--- src/rtl/ccta_chk_pkg.sv ---
// Shared definitions for the CCTA response checker: state encoding and default widths.
// Used by ccta_chk_fifo and ccta_resp_checker.
package ccta_chk_pkg;

    localparam int DATA_W_DEF = 5;
    localparam int CNT_W_DEF  = 8;
    localparam int DEPTH_DEF  = 8;

    typedef enum logic [1:0] {
        ST_IDLE = 2'd0,
        ST_RUN  = 2'd1,
        ST_DONE = 2'd2,
        ST_HALT = 2'd3
    } chk_state_t;

endpackage

--- src/rtl/ccta_chk_fifo.sv ---
// Synchronous DEPTH x DATA_W FIFO holding expected results; flush empties it in one cycle.
// Pushes while full and pops while empty are ignored.
module ccta_chk_fifo
    import ccta_chk_pkg::*;
#(
    parameter int DATA_W = DATA_W_DEF,
    parameter int DEPTH  = DEPTH_DEF
) (
    input  logic              clk,
    input  logic              rst,
    input  logic              flush,
    input  logic              push,
    input  logic [DATA_W-1:0] wdata,
    input  logic              pop,
    output logic [DATA_W-1:0] rdata,
    output logic              full,
    output logic              empty
);

    localparam int AW = $clog2(DEPTH);
    localparam logic [AW:0] PTR_ONE = (AW + 1)'(1);

    logic [DATA_W-1:0] mem_q [DEPTH];
    logic [AW:0]       wr_ptr_q, wr_ptr_d;
    logic [AW:0]       rd_ptr_q, rd_ptr_d;
    logic              do_push, do_pop;

    // Pointers carry one extra wrap bit so full and empty are distinguishable.
    assign empty   = (wr_ptr_q == rd_ptr_q);
    assign full    = (wr_ptr_q[AW] != rd_ptr_q[AW]) &&
                     (wr_ptr_q[AW-1:0] == rd_ptr_q[AW-1:0]);
    assign do_push = push && !full;
    assign do_pop  = pop && !empty;
    assign rdata   = mem_q[rd_ptr_q[AW-1:0]];

    always_comb begin
        wr_ptr_d = wr_ptr_q;
        rd_ptr_d = rd_ptr_q;
        if (do_push) wr_ptr_d = wr_ptr_q + PTR_ONE;
        if (do_pop)  rd_ptr_d = rd_ptr_q + PTR_ONE;
    end

    always_ff @(posedge clk) begin
        if (rst || flush) begin
            wr_ptr_q <= '0;
            rd_ptr_q <= '0;
        end else begin
            wr_ptr_q <= wr_ptr_d;
            rd_ptr_q <= rd_ptr_d;
        end
    end

    always_ff @(posedge clk) begin
        if (do_push) mem_q[wr_ptr_q[AW-1:0]] <= wdata;
    end

endmodule

--- config.mk ---
export PLATFORM = ihp-sg13g2
export DESIGN_NAME = ccta_chk_fifo
export DESIGN_NICKNAME = d
export VERILOG_FILES = /design/src/rtl/ccta_chk_pkg.sv /design/src/rtl/ccta_chk_fifo.sv
export SDC_FILE = /design/constraint.sdc
export NUM_CORES = 1
export LEC_CHECK = 0
export BUFFER_PORTS_ARGS = -buffer_cell sg13g2_buf_2
export CORE_MARGIN = 25
export CORE_UTILIZATION = 30
export CTS_BUF_LIST = sg13g2_buf_4 sg13g2_buf_8
export CTS_CLUSTER_SIZE = 7
export DETAILED_ROUTE_END_ITERATION = 12
export PLACE_DENSITY = 0.52
export SLEW_MARGIN = 20
export SYNTH_ARGS = -nofsm -noshare
export SYNTH_HDL_FRONTEND = slang
export SYNTH_SLANG_ARGS = --single-unit
--- constraint.sdc ---
create_clock -name clk -period 3.5 [get_ports clk]
set_input_delay 0.175 -clock clk [delete_from_list [all_inputs] [get_ports clk]]
set_output_delay 0.175 -clock clk [all_outputs]
set_load 0.01 [all_outputs]
==> reports/qor.txt, run 1 <==
DRC - 0
die span in x - 172 um
largest net degree at the start of global routing - 9
Fin. Hold Viols - 0
Layout area overhead - 12.3%
DR vias - 1427
# Taps - 0
Worst Hold Path Cells - 3
clk buf depth - 2
hold crit path type - input port to flip-flop
synthesized area per cell - 25.6 um^2
Synth warnings - 1
worst setup margin - 1920 ps
Worst setup EP type - output pin
Seq cells post-synth - 51
Rel. slew slack - 76.3%
Worst Reg2Reg Path Length in Cells - 6
Hold Path Sink - wr_ptr_q[0]
Peak VDD IR - 1760 uV
number of library cell types mapped by synthesis - 26
MaxCap Viol Count - 0
Crit Path Max Fanout - 6
first-pass GRT wire length - 10600 um
num rows - 31
post-cts resize count - 0
# IOs - 17
clk sinks - 51
Die Ht - 172 um
RR Startpoint - wr_ptr_q[1]
Post-Layout Cell Count - 247
pwr dens - 229 nW/um^2
Clock Latency Late Sink - 230 ps
Layout fillers - 891
number of vias per cell - 5.78
Worst-path clk slew - 50 ps
Critical Path RT - 3320 ps
pins over their fanout limit - 0
vias in the first global route - 1591
final instance area - 5010 um^2
hold_buf cts - 0
sequential element share of the synthesized area - 56.0%
CTS tree - built
wire length per cell - 27.5 um
unrepaired setup endpoints after global routing - false
Antenna Nets Post-Route - 0
Crit Path Class - flip-flop to output pin
dpl hpwl - 4930 um
RD Place Congestion - 0.458
Final nets - 254
DIE AREA - 29600 um^2
final setup TNS - 0 ps
CP Launch Type - flip-flop
share of cells above drive strength 1 - 16.2%
status - complete, no violations
FF-to-FF End - mem_q[2][3]
final setup fails - 0
CTS root buf - buf_4
CTS H-Tree Depth - 3
Pleak - 598 nW
Least-Margin Pin Slew - 594 ps
area occupied by multi-input gates - 1750 um^2
GRT Util Overall - 3.37%
initial core utilization - 31.3%
IO buf count - 16
R2R Setup Slk - 1990 ps
post-synthesis cell count - 174
Worst Skew - 7.05 ps
min Tclk post-route - 1580 ps
DR iter-0 viols - 36
Max Transition Viols Final - 0
Setup WS pre-CTS - 2000 ps
placed instance area - 4850 um^2
Data arrival, critical path - 1410 ps
Register Area - 2500 um^2
initial antenna violation count - 0
TritonCTS Buffers - 9
Worst Hold Launch - push
total core area - 14200 um^2
postcts setup bufs - 0
Util after Layout - 35.2%
Mapped Area - 4460 um^2
total wire length - 6780 um
n_diodes - 0
fmax - 633 MHz
DRT Pass-1 Iters - 4
GR Overflow Total - 0
Final period util - 45.1%
Inst Count DP - 233
cell families (layout without fill, tap and decap cells):
family,count (synthesis),count (layout),share of synthesized area [%]
xor+xnor,5,5,1.63
simple gates,28,28,6.96
other cells,1,51,0.163
flops,51,51,56.0
buf+inv,18,41,4.52
mux,56,56,27.7
compound gates,15,15,3.05
registers in the layout, indices dropped and copies added (netlist names), named ones only:
register  cells
mem_q        40
rd_ptr_q      4
wr_ptr_q      4
worst max-delay path by stage:
stage / cells after the start / slack [ps] / from / end
3_3_place_gp: 6 / 1990 / wr_ptr_q[1] / mem_q[2][0]
2_1_floorplan: 7 / 2360 / wr_ptr_q[2] / mem_q[0][0]
3_5_place_dp: 6 / 2000 / wr_ptr_q[1] / mem_q[2][0]
6_report: 4 / 1920 / flip-flop / rdata[3]
5_1_grt: 4 / 1820 / flip-flop / rdata[3]
4_1_cts: 4 / 1880 / flip-flop / rdata[3]
through the flow:
stage	power, mW	hold slack [ps]
finish	1.15	153
global route	1.19	136
CTS	1.16	144
detailed placement	0.933	311
global placement	0.932	310
floorplan	0.906	293
cell usage in the layout (no fill, tap or decap), drive strengths merged:
cell    count
dfrbpq     51
tiehi      51
mux2       46
buf        31
mux4       10
inv        10
a21oi       8
o21ai       7
nand4       5
xnor2       4
or3         4
nand3       4
nand2       3
nor2        3
and4        2
and2        2
nor4        2
xor2        1
or2         1
nor2b       1
nand3b      1
layout make-up:
class	count	share of cell area [%]
Sequential cell	51	49.9
Multi-Input combinational cell	104	35.0
Tie cell	51	7.39
Timing Repair Buffer	22	3.77
Clock buffer	9	2.61
Inverter	5	0.797
Clock inverter	5	0.543
synth_stat cells (all sizes together):
cell,number,area share [%]
xor2,1,0.33
nand3,4,0.81
or3,4,1.1
tiehi,1,0.16
a21oi,8,1.6
nor2b,1,0.20
nand4,5,1.2
inv,5,0.90
nor4,2,0.98
o21ai,7,1.4
nand2,3,0.49
dfrbpq,51,56
and2,2,0.41
xnor2,4,1.3
nor2,3,0.49
and4,2,0.73
nand3b,1,0.28
mux4,10,8.5
or2,1,0.20
mux2,46,19
buf,13,3.6
critical path, cell delays in order (launching register included):
cell and delay [ps]:
dfrbpq_1 320, buf_1 330, mux4_1 310, mux2_1 130, buf_2 90
power by group:
group	switching (mW)	internal, mW	total [mW]
clock network	0.129	0.0992	0.229
logic	0.0303	0.0479	0.0783
registers	0.0132	0.829	0.842
layer usage:
layer   track usage, %  up-vias  routed length [um]
Metal5               0        -                   0
Metal4               0        0                  63
Metal3            5.97       10                3240
Metal2            7.67      640                3480
Metal1               -      777                   -
No activity file was read; power rests on OpenSTA's default activity.
==> inputs of run 2 (changes only) <==
--- a/config.mk
+++ b/config.mk
@@ -11,7 +11,7 @@
 export CTS_BUF_LIST = sg13g2_buf_4 sg13g2_buf_8
 export CTS_CLUSTER_SIZE = 7
 export DETAILED_ROUTE_END_ITERATION = 12
-export PLACE_DENSITY = 0.52
+export PLACE_DENSITY = 0.54
 export SLEW_MARGIN = 20
 export SYNTH_ARGS = -nofsm -noshare
 export SYNTH_HDL_FRONTEND = slang
==> constraint.sdc (replaced) <==
create_clock -name clk -period 1.4 [get_ports clk]
set_input_delay 0.07 -clock clk [delete_from_list [all_inputs] [get_ports clk]]
set_output_delay 0.07 -clock clk [all_outputs]
set_load 0.01 [all_outputs]
==> reports/qor.txt, run 2 (same netlist as run 1, synthesis figures left out) <==
# Taps - 0 (unchanged)
DRC - 0 (unchanged)
status - complete, no violations (unchanged)
Die Ht - 172 um (unchanged)
number of vias per cell - 5.65 (was 5.78)
DR vias - 1440 (was 1427)
GRT Util Overall - 3.38% (was 3.37%)
Worst setup EP type - flip-flop (was output pin)
Antenna Nets Post-Route - 0 (unchanged)
Crit Path Class - flip-flop to flip-flop (was flip-flop to output pin)
TritonCTS Buffers - 9 (unchanged)
final setup fails - 0 (unchanged)
Setup WS pre-CTS - 57.1 ps (was 2000 ps)
Fin. Hold Viols - 0 (unchanged)
largest net degree at the start of global routing - 9 (unchanged)
Final period util - 93.3%
Data arrival, critical path - 1420 ps (was 1410 ps)
IO buf count - 16 (unchanged)
MaxCap Viol Count - 0 (unchanged)
DIE AREA - 29600 um^2 (unchanged)
Max stage delay on crit path - 240 ps (was 330 ps)
hold crit path type - input port to flip-flop (unchanged)
# IOs - 17 (unchanged)
Worst path slowest cell - nand4_1 (was buf_1)
initial antenna violation count - 0 (unchanged)
initial core utilization - 31.3% (unchanged)
Layout area overhead - 14.4% (was 12.3%)
fmax - 766 MHz
Crit Path Max Fanout - 6 (unchanged)
RD Place Congestion - 0.453 (was 0.458)
Critical Path RT - 1520 ps (was 3320 ps)
total wire length - 6980 um (was 6780 um)
worst setup margin - 93.9 ps (was 1920 ps)
most frequent cells in the layout - tiehi, dfrbpq_1, mux2_1, buf_2, buf_4 (was dfrbpq_1, tiehi, mux2_1, buf_2)
CP Launch Type - flip-flop (unchanged)
Worst-path clk slew - 50 ps (about the same)
clk buf depth - 2 (unchanged)
wire length per cell - 27.4 um (was 27.5 um)
CTS tree - built (unchanged)
pwr dens - 562 nW/um^2 (was 229 nW/um^2)
min Tclk post-route - 1310 ps
pins over their fanout limit - 0 (unchanged)
commonest non-fill, non-tap cell in the layout - tiehi
Rel. slew slack - 81.6% (was 76.3%)
Max Transition Viols Final - 0 (unchanged)
total core area - 14200 um^2 (unchanged)
dpl hpwl - 4940 um (was 4930 um)
Clock Latency Late Sink - 230 ps (about the same)
hold_buf cts - 0 (unchanged)
first-pass GRT wire length - 10600 um (about the same)
max reg flops - 40 (unchanged)
CTS root buf - buf_4 (unchanged)
share of cells above drive strength 1 - 19.2% (was 16.2%)
Pleak - 591 nW (was 598 nW)
num rows - 31 (unchanged)
vias in the first global route - 1537 (was 1591)
DRT Pass-1 Iters - 4 (unchanged)
total power - 2.87 mW (was 1.15 mW)
crit-path cells - xor2_1 > nand4_1 > buf_1 > inv_8 > nor4_2 > buf_2 > mux2_2 (was buf_1 > mux4_1 > mux2_1 > buf_2)
n_diodes - 0 (unchanged)
Peak VDD IR - 4190 uV (was 1760 uV)
clk sinks - 51 (unchanged)
Final nets - 262 (was 254)
Least-Margin Pin Slew - 461 ps (was 594 ps)
Layout fillers - 896 (was 891)
GR Overflow Total - 0 (unchanged)
DR iter-0 viols - 43 (was 36)
Worst Skew - 5.15 ps (was 7.05 ps)
die span in x - 172 um (unchanged)
CTS H-Tree Depth - 3 (unchanged)
-- run 2: cell count changes in the layout (fill, tap and decap cells not counted), sizes merged --
cell,before,now
buf,31,39
-- run 2: area by class of cell --
type / instances / area, um^2 / share of cell area, %
flip-flops and latches: 51 / 2500 / 49.0
multi-input cells: 104 / 1750 / 34.3
tie cells: 51 / 370 / 7.25
repair buffers: 30 / 283 / 5.55
clock buffers: 9 / 131 / 2.56
inverters: 5 / 39.9 / 0.782
clock inverters: 5 / 27.2 / 0.533
-- run 2: path summary, 6_finish.rpt --
kind | startpoint | endpoint | slack [ps] | depth (start not counted)
setup / recovery | rd_ptr_q[3] | mem_q[0][4] | 90 | 7
hold / removal | flush | rd_ptr_q[3] | 20 | 3
setup reg to reg | rd_ptr_q[3] | mem_q[0][4] | 90 | 7
hold reg to reg | mem_q[6][0] | mem_q[6][0] | 320 | 1
-- run 2: what timing repair did --
item                                    4_1_cts  5_1_grt
setup buffers                                 1        3
endpoints found under the setup margin        5       13
pin swaps                                     0        2
gates resized for setup                       0        2
-- run 2: routing by layer --
metal   up-vias  global-route usage (%)  wire [um]
Metal5        -                       0          0
Metal4        0                       0         56
Metal3       10                    6.01       3360
Metal2      639                    7.67       3560
Metal1      791                       -          -
-- run 2: report_power, final --
part / total, mW / internal [mW] / switching, mW
Combinational: 0.198 / 0.121 / 0.0773
Sequential: 2.10 / 2.07 / 0.0301
Clock: 0.567 / 0.248 / 0.319
Total: 2.87 / 2.44 / 0.426
-- run 2: per-stage QoR --
| step | util [%] | hold slack (ps) | cell area [um^2] | cells | TNS, ps |
|---|---|---|---|---|---|
| 6_report | 35.9 | 23.1 | 5100 | 255 | 0 |
| 5_1_grt | 35.9 | 15.7 | 5100 | 255 | -21.9 |
| 3_3_place_gp | 34.4 | 266 | 4890 | 237 | 0 |
| 3_5_place_dp | 34.4 | 275 | 4890 | 237 | 0 |
| 4_1_cts | 35.6 | 16.3 | 5060 | 252 | 0 |
| 2_1_floorplan | - | 188 | 4820 | 224 | 0 |
-- run 2: worst max-delay path, delay by kind of cell, from the launching register on --
family	cells	cell delay [ps]
XOR/XNOR	1	130
buffers and inverters	3	390
AND/OR/NAND/NOR	2	280
flip-flops	1	230
multiplexers	1	160
==> inputs of run 3 (changes only) <==
--- a/config.mk
+++ b/config.mk
@@ -11,6 +11,8 @@
 export CTS_BUF_LIST = sg13g2_buf_4 sg13g2_buf_8
 export CTS_CLUSTER_SIZE = 7
 export DETAILED_ROUTE_END_ITERATION = 12
+export GPL_TIMING_DRIVEN = 0
+export MAX_ROUTING_LAYER = Metal4
 export PLACE_DENSITY = 0.54
 export SLEW_MARGIN = 20
 export SYNTH_ARGS = -nofsm -noshare
==> reports/qor.txt, run 3 (same netlist as run 1, synthesis figures left out) <==
status - complete, no violations (unchanged)
TritonCTS Buffers - 9 (unchanged)
CTS H-Tree Depth - 3 (unchanged)
Clock Latency Late Sink - 230 ps (about the same)
share of cells above drive strength 1 - 21.4% (was 19.2%)
initial core utilization - 31.3% (unchanged)
DR vias - 1441 (was 1440)
Fin. Hold Viols - 0 (unchanged)
crit-path cells - buf_8 > buf_4 > xnor2_1 > nand4_1 > buf_8 > buf_8 > nand3_1 > buf_2 > mux2_1 (was xor2_1 > nand4_1 > buf_1 > inv_8 > nor4_2 > buf_2 > mux2_2)
# Taps - 0 (unchanged)
Antenna Nets Post-Route - 0 (unchanged)
clk sinks - 51 (unchanged)
dpl hpwl - 4900 um (was 4940 um)
MaxCap Viol Count - 0 (unchanged)
initial antenna violation count - 0 (unchanged)
Crit Path Class - flip-flop to flip-flop (unchanged)
Least-Margin Pin Slew - 271 ps (was 461 ps)
DR iter-0 viols - 46 (was 43)
final setup TNS - 0 ps (unchanged)
hold_buf cts - 0 (unchanged)
pins over their fanout limit - 0 (unchanged)
clock power share - 19.8% (about the same)
Worst Skew - 3.25 ps (was 5.15 ps)
DRC - 0 (unchanged)
most frequent cells in the layout - dfrbpq_1, tiehi, mux2_1, buf_2, buf_4 (was tiehi, dfrbpq_1, mux2_1, buf_2, buf_4)
total core area - 14200 um^2 (unchanged)
GR Overflow Total - 0 (unchanged)
wire length per cell - 26.4 um (was 27.4 um)
Final nets - 269 (was 262)
Peak VDD IR - 5560 uV (was 4190 uV)
worst path bufs/invs - 5 (was 3)
clk buf depth - 2 (unchanged)
final setup fails - 0 (unchanged)
number of vias per cell - 5.50 (was 5.65)
num rows - 31 (unchanged)
vias in the first global route - 1585 (was 1537)
Sequential Power Share - 73.1% (was 73.3%)
max reg flops - 40 (unchanged)
Worst path slowest cell - dfrbpq_1 (was nand4_1)
# IOs - 17 (unchanged)
DRT Pass-1 Iters - 2 (was 4)
IO buf count - 16 (unchanged)
first-pass GRT wire length - 10900 um (was 10600 um)
pwr dens - 547 nW/um^2 (was 562 nW/um^2)
Setup WS pre-CTS - -374 ps (was 57.1 ps)
Layout fillers - 885 (was 896)
Data arrival, critical path - 1450 ps (was 1420 ps)
DIE AREA - 29600 um^2 (unchanged)
n_diodes - 0 (unchanged)
largest net degree at the start of global routing - 9 (unchanged)
Pleak - 588 nW (was 591 nW)
Crit Path Max Fanout - 8 (was 6)
Worst-path clk slew - 50 ps (about the same)
CTS tree - built (unchanged)
Critical Path RT - 1520 ps (about the same)
min Tclk post-route - 1330 ps (was 1310 ps)
Final period util - 95.2% (was 93.3%)
Rel. slew slack - 89.2% (was 81.6%)
Worst setup EP type - flip-flop (unchanged)
die span in x - 172 um (unchanged)
placed instance area - 5010 um^2 (was 4890 um^2)
worst setup margin - 67.0 ps (was 93.9 ps)
Gate power share - 7.1% (was 6.9%)
CP Launch Type - flip-flop (unchanged)
crit-path leading delay family - buffers and inverters (unchanged)
Critical Path Most Common Cell - buf_8
Crit path depth - 9 (was 7)
RD Place Congestion - 0.552 (was 0.453)
GRT Util Overall - 4.80% (was 3.38%)
Layout area overhead - 17.9% (was 14.4%)
total wire length - 6930 um (was 6980 um)
Die Ht - 172 um (unchanged)
final instance area - 5260 um^2 (was 5100 um^2)
sw power - 0.428 mW (was 0.426 mW)
Max Transition Viols Final - 0 (unchanged)
unrepaired setup endpoints after global routing - false
fmax - 750 MHz (was 766 MHz)
CTS root buf - buf_4 (unchanged)
Worst Reg2Reg Path Length in Cells - 9 (was 7)
hold crit path type - input port to flip-flop (unchanged)
Worst Hold Path Cells - 3 (unchanged)
Int Power - 2.45 mW (was 2.44 mW)
Max stage delay on crit path - 200 ps (was 240 ps)
sw frac - 14.9% (about the same)
==> run 3: changes by cell type in the layout (fill, tap and decap cells not counted), sizes merged <==
cell,change
buf,+7
==> run 3: area by class of cell <==
| cell class | instances | area [um^2] | area share, % |
|---|---|---|---|
| Tie cell | 51 | 370 | 7.04 |
| Clock buffer | 9 | 131 | 2.48 |
| Clock inverter | 5 | 27.2 | 0.518 |
| Timing Repair Buffer | 24 | 269 | 5.11 |
| Sequential cell | 51 | 2500 | 47.5 |
| Multi-Input combinational cell | 104 | 1750 | 33.3 |
| Inverter | 5 | 39.9 | 0.759 |
| Buffer | 13 | 171 | 3.24 |
==> run 3: per-stage QoR <==
stage | instances | power, mW | utilization (%) | hold slack, ps
after floorplan | 224 | 2.27 | - | 188
after CTS | 262 | 2.91 | 36.8 | 26.4
final | 262 | 2.87 | 37.0 | 43.0
after detailed placement | 246 | 2.33 | 35.2 | 285
after global placement | 240 | 2.33 | 34.9 | 285
after global routing | 262 | 2.98 | 37.0 | 21.2
==> run 3: worst paths after layout <==
kind | startpoint | end | slack, ps
setup / recovery | wr_ptr_q[2] | mem_q[1][1] | 70
hold / removal | push | wr_ptr_q[0] | 40
setup reg to reg | wr_ptr_q[2] | mem_q[1][1] | 70
hold reg to reg | mem_q[5][3] | mem_q[5][3] | 320
==> run 3: per-layer routing <==
| layer | vias up | track usage, % | wire [um] |
|---|---|---|---|
| Metal4 | 0 | 0 | 23 |
| Metal1 | 810 | - | - |
| Metal3 | 2 | 5.74 | 3260 |
| Metal5 | - | - | 0 |
| Metal2 | 629 | 8.39 | 3640 |
==> run 3: power by group through the flow <==
stage | sequential (mW) | combinational (mW) | clock [mW]
after floorplan | 2.12 | 0.147 | 0
after global placement | 2.13 | 0.198 | 0
after detailed placement | 2.13 | 0.202 | 0
after CTS | 2.10 | 0.208 | 0.598
after global routing | 2.10 | 0.227 | 0.651
final | 2.10 | 0.205 | 0.569
==> run 3: timing repair <==
item                                    CTS  global route
gates resized for setup                   5             4
pin swaps                                 4             1
endpoints found under the setup margin   43            39
endpoints found under the hold margin     0             0
setup buffers                             2             0
==> run 3: tightest hold or removal path, stage by stage <==
cell	delay, ps
buf_2	70
nand3b_1	50
a21oi_1	50
